--- config.mk ---
export PLATFORM = ihp-sg13g2
export DESIGN_NAME = calc_controller
export DESIGN_NICKNAME = d
export VERILOG_FILES = /design/src/rtl/calc_controller.sv
export SDC_FILE = /design/constraint.sdc
export NUM_CORES = 1
export LEC_CHECK = 0
export BUFFER_PORTS_ARGS = -buffer_cell sg13g2_buf_2
export CAP_MARGIN = 20
export CORE_MARGIN = 22
export CORE_UTILIZATION = 35
export CTS_CLUSTER_SIZE = 7
export DETAILED_ROUTE_END_ITERATION = 12
export GPL_TIMING_DRIVEN = 0
export SYNTH_ARGS = -nofsm -noshare
export SYNTH_HDL_FRONTEND = slang
export SYNTH_SLANG_ARGS = --single-unit
--- constraint.sdc ---
create_clock -name clk -period 1.5 [get_ports clk]
set_clock_uncertainty 0.15 [all_clocks]
set_input_delay 0 -clock clk [delete_from_list [all_inputs] [get_ports clk]]
set_output_delay 0 -clock clk [all_outputs]
set_load 0.01 [all_outputs]
--- src/rtl/calc_controller.sv ---
// Two-operand 4-bit calculator: debounced-edge buttons, ENTRY/CALC/RESULT FSM
// and a four-digit multiplexed active-low 7-segment display.
module calc_controller #(
  parameter int SCAN_DIV = 4
) (
  input  logic       clk,
  input  logic       rst,
  input  logic       B1,
  input  logic       B2,
  input  logic       Equals,
  input  logic       op,
  output logic [3:0] Output1,
  output logic [3:0] Output2,
  output logic [3:0] result,
  output logic       ovf,
  output logic       done,
  output logic [1:0] state,
  output logic [3:0] an,
  output logic [6:0] seg
);

  typedef enum logic [1:0] {
    ENTRY  = 2'b00,
    CALC   = 2'b01,
    RESULT = 2'b10
  } state_t;

  localparam int CW = (SCAN_DIV > 1) ? $clog2(SCAN_DIV) : 1;
  localparam logic [CW-1:0] SCAN_LAST = CW'(SCAN_DIV - 1);

  // Button lanes: bit 0 = B1, bit 1 = B2, bit 2 = Equals
  logic [2:0] s1, s2, s3;
  logic [2:0] armed;
  logic       sampled;
  logic [2:0] press;
  logic       b1_p, b2_p, eq_p;

  state_t     cur, nxt;
  logic [3:0] o1_n, o2_n, res_n;
  logic       ovf_n, done_n;
  logic [4:0] sum;

  logic [CW-1:0] scan_cnt;
  logic [1:0]    idx;
  logic [3:0]    nib;
  logic          blank;

  // A lane is armed only once a genuine low sample has passed s1 after reset,
  // so a button held across reset release cannot produce a press.
  always_ff @(posedge clk or posedge rst) begin
    if (rst) begin
      s1      <= '0;
      s2      <= '0;
      s3      <= '0;
      armed   <= '0;
      sampled <= 1'b0;
    end else begin
      s1      <= {Equals, B2, B1};
      s2      <= s1;
      s3      <= s2;
      sampled <= 1'b1;
      armed   <= armed | ({3{sampled}} & ~s1);
    end
  end

  assign press = s2 & ~s3 & armed;
  assign b1_p  = press[0];
  assign b2_p  = press[1];
  assign eq_p  = press[2];
  assign sum   = {1'b0, Output1} + {1'b0, Output2};

  always_ff @(posedge clk or posedge rst) begin
    if (rst) begin
      cur     <= ENTRY;
      Output1 <= 4'd0;
      Output2 <= 4'd0;
      result  <= 4'd0;
      ovf     <= 1'b0;
      done    <= 1'b0;
    end else begin
      cur     <= nxt;
      Output1 <= o1_n;
      Output2 <= o2_n;
      result  <= res_n;
      ovf     <= ovf_n;
      done    <= done_n;
    end
  end

  // Equals always outranks operand buttons; CALC lasts exactly one cycle.
  always_comb begin
    nxt    = cur;
    o1_n   = Output1;
    o2_n   = Output2;
    res_n  = result;
    ovf_n  = ovf;
    done_n = 1'b0;
    case (cur)
      ENTRY: begin
        if (eq_p) begin
          nxt = CALC;
        end else begin
          if (b1_p) o1_n = Output1 + 4'd1;
          if (b2_p) o2_n = Output2 + 4'd1;
        end
      end
      CALC: begin
        nxt    = RESULT;
        done_n = 1'b1;
        if (op) begin
          res_n = Output1 - Output2;
          ovf_n = (Output1 < Output2);
        end else begin
          res_n = sum[3:0];
          ovf_n = sum[4];
        end
      end
      RESULT: begin
        if (eq_p) begin
          nxt = CALC;
        end else if (b1_p || b2_p) begin
          nxt  = ENTRY;
          o1_n = b1_p ? 4'd1 : 4'd0;
          o2_n = b2_p ? 4'd1 : 4'd0;
        end
      end
      default: nxt = ENTRY;
    endcase
  end

  assign state = cur;

  always_ff @(posedge clk or posedge rst) begin
    if (rst) begin
      scan_cnt <= '0;
      idx      <= 2'd0;
    end else if (scan_cnt == SCAN_LAST) begin
      scan_cnt <= '0;
      idx      <= idx + 2'd1;
    end else begin
      scan_cnt <= scan_cnt + CW'(1);
    end
  end

  function automatic logic [6:0] hex_glyph(input logic [3:0] v);
    case (v)
      4'h0: hex_glyph = 7'b1000000;
      4'h1: hex_glyph = 7'b1111001;
      4'h2: hex_glyph = 7'b0100100;
      4'h3: hex_glyph = 7'b0110000;
      4'h4: hex_glyph = 7'b0011001;
      4'h5: hex_glyph = 7'b0010010;
      4'h6: hex_glyph = 7'b0000010;
      4'h7: hex_glyph = 7'b1111000;
      4'h8: hex_glyph = 7'b0000000;
      4'h9: hex_glyph = 7'b0010000;
      4'hA: hex_glyph = 7'b0001000;
      4'hB: hex_glyph = 7'b0000011;
      4'hC: hex_glyph = 7'b1000110;
      4'hD: hex_glyph = 7'b0100001;
      4'hE: hex_glyph = 7'b0000110;
      default: hex_glyph = 7'b0001110;
    endcase
  endfunction

  // Digit 3 is an overflow indicator: "1" when set, dark otherwise.
  always_comb begin
    an    = 4'b1110;
    nib   = Output1;
    blank = 1'b0;
    case (idx)
      2'd0: begin an = 4'b1110; nib = Output1; end
      2'd1: begin an = 4'b1101; nib = Output2; end
      2'd2: begin an = 4'b1011; nib = result;  end
      default: begin an = 4'b0111; nib = 4'd1; blank = ~ovf; end
    endcase
    seg = blank ? 7'b1111111 : hex_glyph(nib);
  end

endmodule

After elaboration in Yosys (flattened, before gate mapping)
Memory sizes are Yosys's and may differ from the RTL's.
Cells that the tools add are included.
{ "word_totals": {"reg_bits": 33, "romBits": 112, "output_inout_bits": 27, "elab_cells": 72, "memories": 1} }
{ "classes": {"addsub": 6, "order_cmp": 1, "eq_ne": 12, "mux": 24, "n_bitwise": 7, "reduce_logical": 8} }
{ "mem_list": {"columns": ["memory", "words", "word_bits", "rd", "rd_clocked_by_memory_dff", "write_ports", "line_no", "rtl"], "rows": [
  ["(name not given)", 16, 7, 1, 0, 0, "146", "case (v)"]
]} }
{ "ops": {"columns": ["op", "count"], "rows": [
  ["4-bit 2-to-1 mux", 9],
  ["4-bit case mux with 3 select lines", 2],
  ["4-bit case mux with 2 select lines", 2],
  ["2-bit inequality test, second input constant", 6],
  ["5-bit AND reduction", 2],
  ["3-bit bitwise AND", 3],
  ["4-bit by 1-bit adder with 4-bit output, second input constant", 2],
  ["2-bit 2-to-1 mux", 4],
  ["7-bit 2-to-1 mux", 1],
  ["2-bit equality test, second input constant", 3],
  ["3-bit NOT", 2],
  ["2-bit case mux with 3 select lines", 1],
  ["4-bit by 4-bit adder with 5-bit output", 1],
  ["1-bit 2-to-1 mux", 5],
  ["2-bit by 1-bit adder with 2-bit output, second input constant", 2],
  ["2-bit by 1-bit equality test with 1-bit output, second input constant", 2],
  ["2-bit logical NOT", 2],
  ["4-bit < comparator", 1],
  ["4-bit subtractor", 1],
  ["3-bit inequality test, second input constant", 1],
  ["3-bit bitwise OR", 1],
  ["3-bit OR reduction", 1],
  ["2-bit AND reduction", 1],
  ["2-bit nonzero test", 1],
  ["other kinds (2)", 2]
]} }

Logic depth before layout (Yosys ltp)
Gate-level depths: netlist of run 1.
{ "depth": {"depth_word": 7, "ltp_mapped": 8, "ltp_nobuf": 6} }

Worst setup path after synthesis of run 1
Ideal clock, no wire load.
{ "synth_timing": {"path_type": "reg2out", "start": "register idx[0]", "end": "output port seg[1]", "arrival_time_ns": 1.011, "required_ns": 1.350, "setup_slack_ns": 0.339, "stages_incl_launch_ff": 8, "n_path_buf": 1, "cell_sequence": "dfrbpq_1 > nor2b_2 > nor2b_2 > or2_1 > buf_8 > mux2_1 > o21ai_1 > a21o_1"} }
{ "synth_between": {"elab_chain_len": 4, "word_cells_on_any_way": 8, "classes_between": "eq/ne (2); mux (3); reduce/logical (2); memory (1)"} }
{ "synth_rtl": {"columns": ["item", "line_no", "rtl"], "rows": [
  ["from (decl)", "44", "logic [1:0] idx;"],
  ["from (signal assigned)", "139", "idx <= idx + 2'd1;"],
  ["2-bit equality test (tied with other cells)", "171", "case (idx)"],
  ["4-bit case mux with 3 select lines or 3-bit OR reduction (tied branches)", null, null],
  ["memory 16 x 7 bit or 1-bit 2-to-1 mux (tied branches)", null, null],
  ["7-bit 2-to-1 mux *", "177", "seg = blank ? 7'b1111111 : hex_glyph(nib);"],
  ["to (decl)", "19", "output logic [6:0] seg"]
]} }
Every way passes the cells marked *; elsewhere a longest branch is shown, timed or not.

Worst setup path after layout of run 1
{ "layout_timing": {"start": "register idx[1]", "end": "output port seg[1]"} }
The elaborated chain is that of the path after synthesis.

==> results.sh, run 1 <==
export IMPL_timing_hold_violations_final=0
export IMPL_setup_tns_ns=0
export IMPL_cts_buffers=9
export IMPL_portBuffers=32
export IMPL_tap_cells=0
export IMPL_core_mm2=0.009907
export IMPL_peakVddDrop_mv=4.907
export IMPL_synth_flop_cell="dfrbpq_1"
export IMPL_initialDrtViolationCount=127
export IMPL_cp_slowest_cell="dfrbpq_2"
export IMPL_placed_cell_area_mm2=0.003977
export IMPL_internal_power_mw=2.244
export IMPL_io_pins=33
export IMPL_whs_ns=0.05663
export IMPL_max_cap_viol_count=0
export IMPL_cp_endpoint="seg[1]"
export IMPL_grt_busiest_layer="Metal2"
export IMPL_status="complete, no violations"
export IMPL_worstPathMaxFanout=8
export IMPL_drv_fanout=0
export IMPL_p_leak_nw=364.5
export IMPL_path_cells="buf_8 -> nor2b_2 -> nor2b_2 -> or2_1 -> buf_8 -> mux2_1 -> o21ai_1 -> a21o_1 -> buf_2"
export IMPL_track_usage_pct=4.771
export IMPL_synthTopCellsByArea="dfrbpq_1 45%, o21ai_1 7.9%, nand2_1 4.9%, mux2_1 4.6%, nor2_1 3.4%"
export IMPL_synth_comb_area_leader="simple AND/OR/NAND/NOR gates"
export IMPL_crit_family="simple AND/OR/NAND/NOR gates"
export IMPL_initial_core_util_pct=36.12
export IMPL_synth_simple_area_share_pct=20.49
export IMPL_h_tree_depth=3
export IMPL_vias=1793
export IMPL_layout_commonest_cell="buf_2"
export IMPL_cts_sinks=33
export IMPL_fin_crit_ns=1.449
export IMPL_cts_clk_slew_worst_paths_ns=0.04
export IMPL_final_layout_size_suffix_gt1_share_pct=22.61
export IMPL_clock_path_buffers=2
export IMPL_fin_crit_sh_pct=96.61
export IMPL_syn_mean_instance_area_um2=15.56
export IMPL_ys_warn_count=1
export IMPL_final_cell_mix="42 x buf_2, 31 x o21ai_1, 30 x dfrbpq_1"
export IMPL_cts_tree="built"
export IMPL_slew_headroom_pct=89.45
export IMPL_gr_total_overflow=0
export IMPL_ys_seq_elements=33
export IMPL_p_comb_share_pct=40.9
export IMPL_grt_use_metal4_pct=0
export IMPL_fmax_mhz=690.1
export IMPL_synth_compound_area_share_pct=17.23
export IMPL_first_global_vias=1823
export IMPL_metal2_usage_pct=12.15
export IMPL_synth_top_cell_area_share_pct=45.19
export IMPL_clockPowerShare_pct=13.7
export IMPL_ff2ff_path_depth=8
export IMPL_synthCells=230
export IMPL_setup_violations=0
export IMPL_hpwl_mm=5.323
export IMPL_diodes=0
export IMPL_slew_viol_final=0
export IMPL_rr_startpoint="Output1[1]"
export IMPL_r2r_slack_ns=0.11
export IMPL_first_pass_iters=4
export IMPL_wl_mm=7.059
export IMPL_antenna_found_initial=0
export IMPL_area_growth_pct=22.57
export IMPL_setup_ws_ns=0.05090
export IMPL_synth_xor_area_share_pct=4.057
export IMPL_worstHoldPathType="reg2reg"
export IMPL_cp_arrival_ns=1.30
export IMPL_die_x_um=145.1
export IMPL_synth_area_mm2=0.003578
export IMPL_wire_per_inst_um=22.48
export IMPL_crit_cells=9
export IMPL_cp_start_kind="register"
export IMPL_dieHeight_um=145.1
export IMPL_path_buf_inv=3
export IMPL_ant_nets=0
export IMPL_num_nets_final=315
export IMPL_cts_root_buf="buf_4"
export IMPL_dp_slack_ns=-0.1030
export IMPL_vias_per_cell=5.710
export IMPL_ys_seq_area_share_pct=45.19
export IMPL_synth_distinct_cells=30
export IMPL_endpoint_kind="output pin"
export IMPL_p_seq_share_pct=45.4
export IMPL_synth_nets=236
export IMPL_power_share_switching_pct=31.03
export IMPL_rsz0062_at_grt="true"
export IMPL_dieArea_mm2=0.02106
export IMPL_globalplace_congestion=0.5217
export IMPL_max_stage_delay_ns=0.19
export IMPL_tightest_slew_ns=0.2646
export IMPL_grt_pass1_wl_mm=11.45
export IMPL_drc_errors=0
export IMPL_power_density_mw_per_mm2=742.1
export IMPL_cp_startpoint="idx[1]"
export IMPL_grt_max_degree=9
export IMPL_muxShareOfSynthArea_pct=5.629
export IMPL_fin_area_mm2=0.004385
export IMPL_rows=26
export IMPL_power_switching_mw=1.010
export IMPL_use_metal3_pct=7.500
export IMPL_crit_type="reg2out"
export IMPL_worst_ep_required_time_ns=1.35
export IMPL_rr_endpoint="result[3]"
export IMPL_yosysTopAreaCell="dfrbpq_1"
export IMPL_clock_latency_ns=0.22
-- how the worst min path moves through the flow --
stage | from | endpoint | slack, ns | cells after the start
finish | s1[0] | s2[0] | 0.06 | 0
CTS | s1[0] | s2[0] | 0.06 | 0
global placement | B1 | s1[0] | -0.06 | 1
floorplan | B1 | s1[0] | -0.12 | 0
detailed placement | B1 | s1[0] | -0.06 | 1
global route | s1[0] | s2[0] | 0.06 | 0
-- power by group through the flow --
stage               clock (mW)  sequential [mW]  combinational [mW]
floorplan                    0             1.48               0.812
global placement             0             1.49                1.17
detailed placement           0             1.49                1.23
CTS                      0.465             1.48                1.28
global route             0.498             1.50                1.47
finish                   0.446             1.48                1.33
-- synthesized netlist by cell type (3+ instances only) --
| cell | number |
|---|---|
| dfrbpq_1 | 33 |
| o21ai_1 | 31 |
| nand2_1 | 24 |
| nor2_1 | 17 |
| inv_1 | 15 |
| a21oi_1 | 10 |
| nand3_1 | 10 |
| a22oi_1 | 9 |
| mux2_1 | 9 |
| nand2b_1 | 8 |
| a21o_1 | 7 |
| buf_2 | 7 |
| xnor2_1 | 7 |
| nor2b_1 | 6 |
| or2_1 | 6 |
| a221oi_1 | 4 |
| and2_1 | 4 |
| buf_1 | 3 |
| nand3b_1 | 3 |
| nor2b_2 | 3 |
| nor3_1 | 3 |
| xor2_1 | 3 |
-- layer usage --
metal	wire, um	vias up	part of all wire (%)
Metal1	-	972	-
Metal4	202	0	2.9
Metal3	3058	38	43
Metal5	0	-	0
Metal2	3797	783	54
-- worst reg2reg max path, stage delays in order (launching register included) --
cell	delay, ns
dfrbpq_2	0.22
buf_2	0.10
buf_1	0.17
nand2b_1	0.16
a22oi_1	0.11
nand2b_1	0.09
a22oi_1	0.08
xnor2_1	0.11
o21ai_1	0.08
-- cell type report --
class,instances,area [um^2]
flip-flops and latches,33,1622
inverters,16,90.72
clock buffers,9,130.6
fillers,630,5521
tie cells,1,7.258
repair buffers,69,656.8
multi-input cells,167,1716
plain buffers,12,123.4
clock inverters,7,38.10
-- through the flow --
step           std cells  total power, mW  util, %
2_1_floorplan        230            2.293        -
3_3_place_gp         262            2.660    39.05
3_5_place_dp         277            2.718    40.15
4_1_cts              309            3.225    43.39
5_1_grt              314            3.467    44.27
6_report             314            3.254    44.27
-- flip-flops by register name, summed over array words and instances, names as in the netlist --
name / count
armed: 3
Output1: 4
result: 4
idx: 2
s1: 3
sampled: 1
scan_cnt: 2
done: 1
Output2: 4
s2: 3
state: 2
ovf: 1
s3: 3
-- what timing repair did --
item | 4_1_cts | 5_1_grt
endpoints found under the setup margin | 7 | 10
cloned | 0 | 0
resized for setup | 9 | 11
hold buffers | 5 | 0
endpoints found under the hold margin | 5 | 0
setup buffers | 12 | 5
pin swaps | 4 | 4
-- cells by family after synthesis --
kind of cell / Yosys count
XOR/XNOR: 10
multiplexers: 10
other: 1
AO/OA/AOI/OAI: 61
flip-flops: 33
buffers and inverters: 29
AND/OR/NAND/NOR: 86
(Power assumes the default switching activity.)
==> run 2, diff against run 1 <==
- PLACE_DENSITY: not set -> 0.61
==> run 2 against run 1 <==
Hold slack lost 0.0049 ns. Count of clock-buffer cells in the layout is the same. Highest routed layer unchanged. Via count grew 0.84%. Global-route usage shrank 0.14 points. Non-clock buffer count grew 1. First-iteration DRC count shrank 16%. Setup slack lost 0.016 ns. Die area is the same.
==> results.sh, run 2 (same netlist as run 1, synthesis figures left out) <==
export IMPL_status="complete, no violations"
export IMPL_fmax_mhz=682.4
export IMPL_crit_family="multiplexers"
export IMPL_worstPathMaxFanout=8
export IMPL_setup_tns_ns=0
export IMPL_p_leak_nw=362.5
export IMPL_initialDrtViolationCount=107
export IMPL_drc_errors=0
export IMPL_endpoint_kind="output pin"
export IMPL_max_cap_viol_count=0
export IMPL_clock_path_buffers=2
export IMPL_holdPathEnd="s2[2]"
export IMPL_r2r_slack_ns=0.16
export IMPL_cp_start_kind="register"
export IMPL_first_global_vias=1789
export IMPL_worstHoldPathType="reg2reg"
export IMPL_io_pins=33
export IMPL_dieHeight_um=145.1
export IMPL_final_cell_mix="46 x buf_2, 31 x o21ai_1, 30 x dfrbpq_1"
export IMPL_slew_viol_final=0
export IMPL_grt_pass1_wl_mm=11.09
export IMPL_antenna_found_initial=0
export IMPL_total_power_mw=3.288
export IMPL_top_layer="Metal4"
export IMPL_track_usage_pct=4.634
export IMPL_tightest_slew_ns=0.2490
export IMPL_tap_cells=0
export IMPL_cts_clk_slew_worst_paths_ns=0.05
export IMPL_portBuffers=32
export IMPL_metal3_length_mm=3.098
export IMPL_diodes=0
export IMPL_setup_violations=0
export IMPL_cts_root_buf="buf_4"
export IMPL_wl_mm=7.211
export IMPL_area_growth_pct=23.68
export IMPL_initial_core_util_pct=36.12
export IMPL_ant_nets=0
export IMPL_rr_endpoint="ovf"
export IMPL_first_pass_iters=4
export IMPL_crit_type="reg2out"
export IMPL_core_mm2=0.009907
export IMPL_cts_tree="built"
export IMPL_cts_sinks=33
export IMPL_globalplace_congestion=0.5174
export IMPL_grt_max_degree=9
export IMPL_vias_per_cell=5.740
export IMPL_hold_start="s1[2]"
export IMPL_gr_total_overflow=0
export IMPL_h_tree_depth=3
export IMPL_vias=1808
export IMPL_layout_commonest_cell="buf_2"
export IMPL_timing_hold_violations_final=0
export IMPL_wire_per_inst_um=22.89
export IMPL_cp_arrival_ns=1.32
export IMPL_peakVddDrop_mv=6.687
export IMPL_rsz0062_at_grt="true"
export IMPL_dieArea_mm2=0.02106
export IMPL_final_layout_size_suffix_gt1_share_pct=23.81
export IMPL_fin_crit_sh_pct=97.69
export IMPL_path_cells="buf_16 -> mux2_1 -> nor2_2 -> or2_1 -> buf_8 -> mux2_1 -> o21ai_1 -> a21o_1 -> buf_2"
export IMPL_fin_crit_ns=1.465
export IMPL_num_nets_final=316
export IMPL_rr_startpoint="Output2[1]"
export IMPL_fin_area_mm2=0.004425
export IMPL_power_density_mw_per_mm2=743.0
export IMPL_worst_ep_required_time_ns=1.35
export IMPL_drv_fanout=0
export IMPL_placed_cell_area_mm2=0.003977
export IMPL_cts_buffers=9
export IMPL_wl_metal2_mm=3.889
export IMPL_slew_headroom_pct=90.07
export IMPL_max_stage_delay_ns=0.21
export IMPL_die_x_um=145.1
export IMPL_clock_latency_ns=0.22
export IMPL_metal4_length_um=223
export IMPL_hpwl_mm=5.238
export IMPL_cp_slowest_cell="dfrbpq_2"
export IMPL_crit_top_cell="mux2_1"
export IMPL_path_buf_inv=3
export IMPL_largest_registers="Output1 (4), Output2 (4), result (4)"
export IMPL_rows=26
export IMPL_ff2ff_path_depth=8
export IMPL_holdPathStages=0
export IMPL_nFillCells=631
## run 2: changes by cell type in the layout (fill, tap and decap cells not counted)
cell,delta
buf_1,-3
nor2_2,-1
nor3_1,-1
nor3_2,+1
buf_8,-1
buf_2,+4
nor2_1,+1
buf_16,+1
## run 2: repair_timing
item	4_1_cts	5_1_grt
endpoints found under the setup margin	7	12
setup buffers	9	9
hold buffers	5	0
hold endpoints to repair	6	0
pin swaps	3	5
gates resized for setup	9	14
## run 2: power breakdown
group          switching, mW  internal (mW)  total (mW)
clock network          0.228          0.234       0.462
logic                  0.682          0.665        1.35
registers              0.113           1.37        1.48
## run 2: stage by stage
step	setup slack (ns)	util, %	cells	hold slack [ns]
floorplan	0.3393	-	230	-0.1178
global placement	0.1739	39.05	262	-0.05900
detailed placement	-0.08871	40.15	277	-0.05768
CTS	0.00004763	43.37	306	0.05338
global route	-0.05455	44.67	315	0.05854
finish	0.03469	44.67	315	0.05168
## run 2: worst max-delay path by stage
stage          startpoint     end  slack, ns  cells past startpoint
4_1_cts            idx[1]  seg[1]    0.00005                      9
3_5_place_dp       idx[1]  seg[2]      -0.09                     10
3_3_place_gp       idx[0]  seg[1]       0.17                      8
6_report           idx[1]  seg[1]       0.03                      9
5_1_grt            idx[1]  seg[0]      -0.05                     10
2_1_floorplan      idx[0]  seg[1]       0.34                      7
## run 2: final cells by class
| cell class | instances | area (um^2) | area share (%) |
|---|---|---|---|
| clock buffers | 9 | 130.6 | 2.952 |
| multi-input cells | 167 | 1720 | 38.87 |
| tie cells | 1 | 7.258 | 0.1640 |
| flip-flops and latches | 33 | 1622 | 36.65 |
| inverters | 16 | 90.72 | 2.050 |
| clock inverters | 7 | 38.10 | 0.8610 |
| repair buffers | 70 | 693.1 | 15.66 |
| plain buffers | 12 | 123.4 | 2.788 |
## run 2: metal layers
layer | GRT usage (%) | vias up
Metal4 | 0 | 0
Metal3 | 7.434 | 38
Metal5 | 0 | -
Metal2 | 11.60 | 797
Metal1 | - | 973
## run 2: worst register-to-register path, stage delays in order (launching register included)
cell	delay, ns
dfrbpq_1	0.25
buf_2	0.12
buf_1	0.15
a22oi_1	0.09
o21ai_1	0.13
nand3_1	0.10
nand2_1	0.05
o21ai_1	0.05
a221oi_1	0.12
==> run 3, diff against run 2 <==
--- a/constraint.sdc
+++ b/constraint.sdc
@@ -3,3 +3,3 @@
 set_input_delay 0 -clock clk [delete_from_list [all_inputs] [get_ports clk]]
 set_output_delay 0 -clock clk [all_outputs]
-set_load 0.01 [all_outputs]
+set_load 0.005 [all_outputs]
==> run 3 against run 2 <==
First-iteration DRC count is 1.9% lower. Via count is 0.61% lower. Non-clock buffer count is 1 higher. Global-route usage hardly changed. Fmax is 0.36% higher. Register-to-register slack hardly changed. Total power is 1.4% lower. Combinational power is 4% lower. Core utilization is 0.073 points higher. Count of clock-buffer cells in the layout stayed put. Largest power group unchanged.
==> results.sh, run 3 (same netlist as run 1, synthesis figures left out) <==
export IMPL_vias=1797
export IMPL_worstPathMaxFanout=8
export IMPL_power_density_mw_per_mm2=731.4
export IMPL_holdPathStages=0
export IMPL_tap_cells=0
export IMPL_setup_ws_ns=0.03999
export IMPL_grt_max_degree=9
export IMPL_dieArea_mm2=0.02106
export IMPL_core_mm2=0.009907
export IMPL_ant_nets=0
export IMPL_p_leak_nw=361.8
export IMPL_cts_clk_slew_worst_paths_ns=0.05
export IMPL_dieHeight_um=145.1
export IMPL_crit_top_cell="mux2_1"
export IMPL_io_pins=33
export IMPL_wire_per_inst_um=22.80
export IMPL_rows=26
export IMPL_area_growth_pct=23.88
export IMPL_setup_violations=0
export IMPL_top_layer="Metal4"
export IMPL_largest_registers="Output1 (4), Output2 (4), result (4)"
export IMPL_tightest_slew_ns=0.2529
export IMPL_antenna_found_initial=0
export IMPL_final_layout_size_suffix_gt1_share_pct=23.73
export IMPL_portBuffers=32
export IMPL_hpwl_mm=5.238
export IMPL_diodes=0
export IMPL_gr_total_overflow=0
export IMPL_initialDrtViolationCount=105
export IMPL_cts_sinks=33
export IMPL_crit_cells=9
export IMPL_first_global_vias=1783
export IMPL_wl_metal2_mm=3.964
export IMPL_initial_core_util_pct=36.12
export IMPL_final_cell_mix="46 x buf_2, 31 x o21ai_1, 30 x dfrbpq_1"
export IMPL_cp_slowest_cell="dfrbpq_2"
export IMPL_layout_commonest_cell="buf_2"
export IMPL_fin_crit_ns=1.460
export IMPL_max_stage_delay_ns=0.21
export IMPL_path_buf_inv=3
export IMPL_timing_hold_violations_final=0
export IMPL_worst_ep_required_time_ns=1.35
export IMPL_cts_tree="built"
export IMPL_cp_start_kind="register"
export IMPL_grt_pass1_wl_mm=11.06
export IMPL_cts_root_buf="buf_4"
export IMPL_peakVddDrop_mv=6.625
export IMPL_crit_family="multiplexers"
export IMPL_die_x_um=145.1
export IMPL_slew_headroom_pct=89.91
export IMPL_endpoint_kind="output pin"
export IMPL_cts_buffers=9
export IMPL_worstHoldPathType="reg2reg"
export IMPL_setup_tns_ns=0
export IMPL_drc_errors=0
export IMPL_rsz0062_at_grt="true"
export IMPL_slew_viol_final=0
export IMPL_num_nets_final=317
export IMPL_fin_crit_sh_pct=97.33
export IMPL_first_pass_iters=4
export IMPL_metal4_length_um=173
export IMPL_drv_fanout=0
export IMPL_fmax_mhz=684.9
export IMPL_clock_path_buffers=2
export IMPL_globalplace_congestion=0.5174
export IMPL_status="complete, no violations"
export IMPL_max_cap_viol_count=0
export IMPL_dp_slack_ns=-0.08182
export IMPL_clock_latency_ns=0.22
export IMPL_path_cells="buf_16 -> mux2_1 -> nor2_2 -> or2_1 -> buf_8 -> mux2_1 -> o21ai_1 -> a21o_1 -> buf_2"
export IMPL_track_usage_pct=4.625
export IMPL_cp_arrival_ns=1.31
export IMPL_h_tree_depth=3
export IMPL_metal3_length_mm=3.067
export IMPL_ff2ff_path_depth=8
export IMPL_wl_mm=7.205
export IMPL_crit_type="reg2out"
export IMPL_vias_per_cell=5.687
run 3: cell types whose count changed in the layout (fill, tap and decap cells not counted), sizes merged:
cell | before | now
buf | 86 | 87
run 3: worst paths after layout:
kind | start | end | slack, ns
worst max-delay path | idx[1] | seg[1] | 0.04
worst min-delay path | s1[2] | s2[2] | 0.05
worst max register to register | Output2[1] | ovf | 0.16
worst min register to register | s1[2] | s2[2] | 0.05
max in group asynchronous | rst | s1[1] | 0.30
min in group asynchronous | rst | scan_cnt[0] | 0.36
run 3: report_power, final:
group | internal (mW) | switching, mW
logic | 0.664 | 0.637
clock network | 0.234 | 0.228
registers | 1.37 | 0.113
run 3: timing repair:
item / in CTS / in global routing
cloned: 0 / 0
hold buffers: 5 / 0
setup buffers: 8 / 11
gates resized for setup: 9 / 14
pin swaps: 3 / 5
endpoints found under the hold margin: 6 / 0
endpoints found under the setup margin: 7 / 12
run 3: layer usage:
layer	vias to the layer above	global-route usage, %
Metal2	793	11.60
Metal4	0	0
Metal1	974	-
Metal3	30	7.401
Metal5	-	0
run 3: final cells by class:
type / instances / area [um^2]
Fill cell: 632 / 5474
Multi-Input combinational cell: 167 / 1720
Sequential cell: 33 / 1622
Timing Repair Buffer: 71 / 700.4
Clock buffer: 9 / 130.6
Buffer: 12 / 123.4
Inverter: 16 / 90.72
Clock inverter: 7 / 38.10
Tie cell: 1 / 7.258
run 3: stage by stage:
stage	utilization, %	total power [mW]	hold slack, ns	instance area (um^2)	instances
6_report	44.74	3.242	0.05140	4433	316
5_1_grt	44.74	3.445	0.05854	4433	316
4_1_cts	43.30	3.170	0.05338	4289	305
3_5_place_dp	40.15	2.665	-0.05768	3977	277
3_3_place_gp	39.05	2.618	-0.05900	3868	262
2_1_floorplan	-	2.246	-0.1178	3578	230
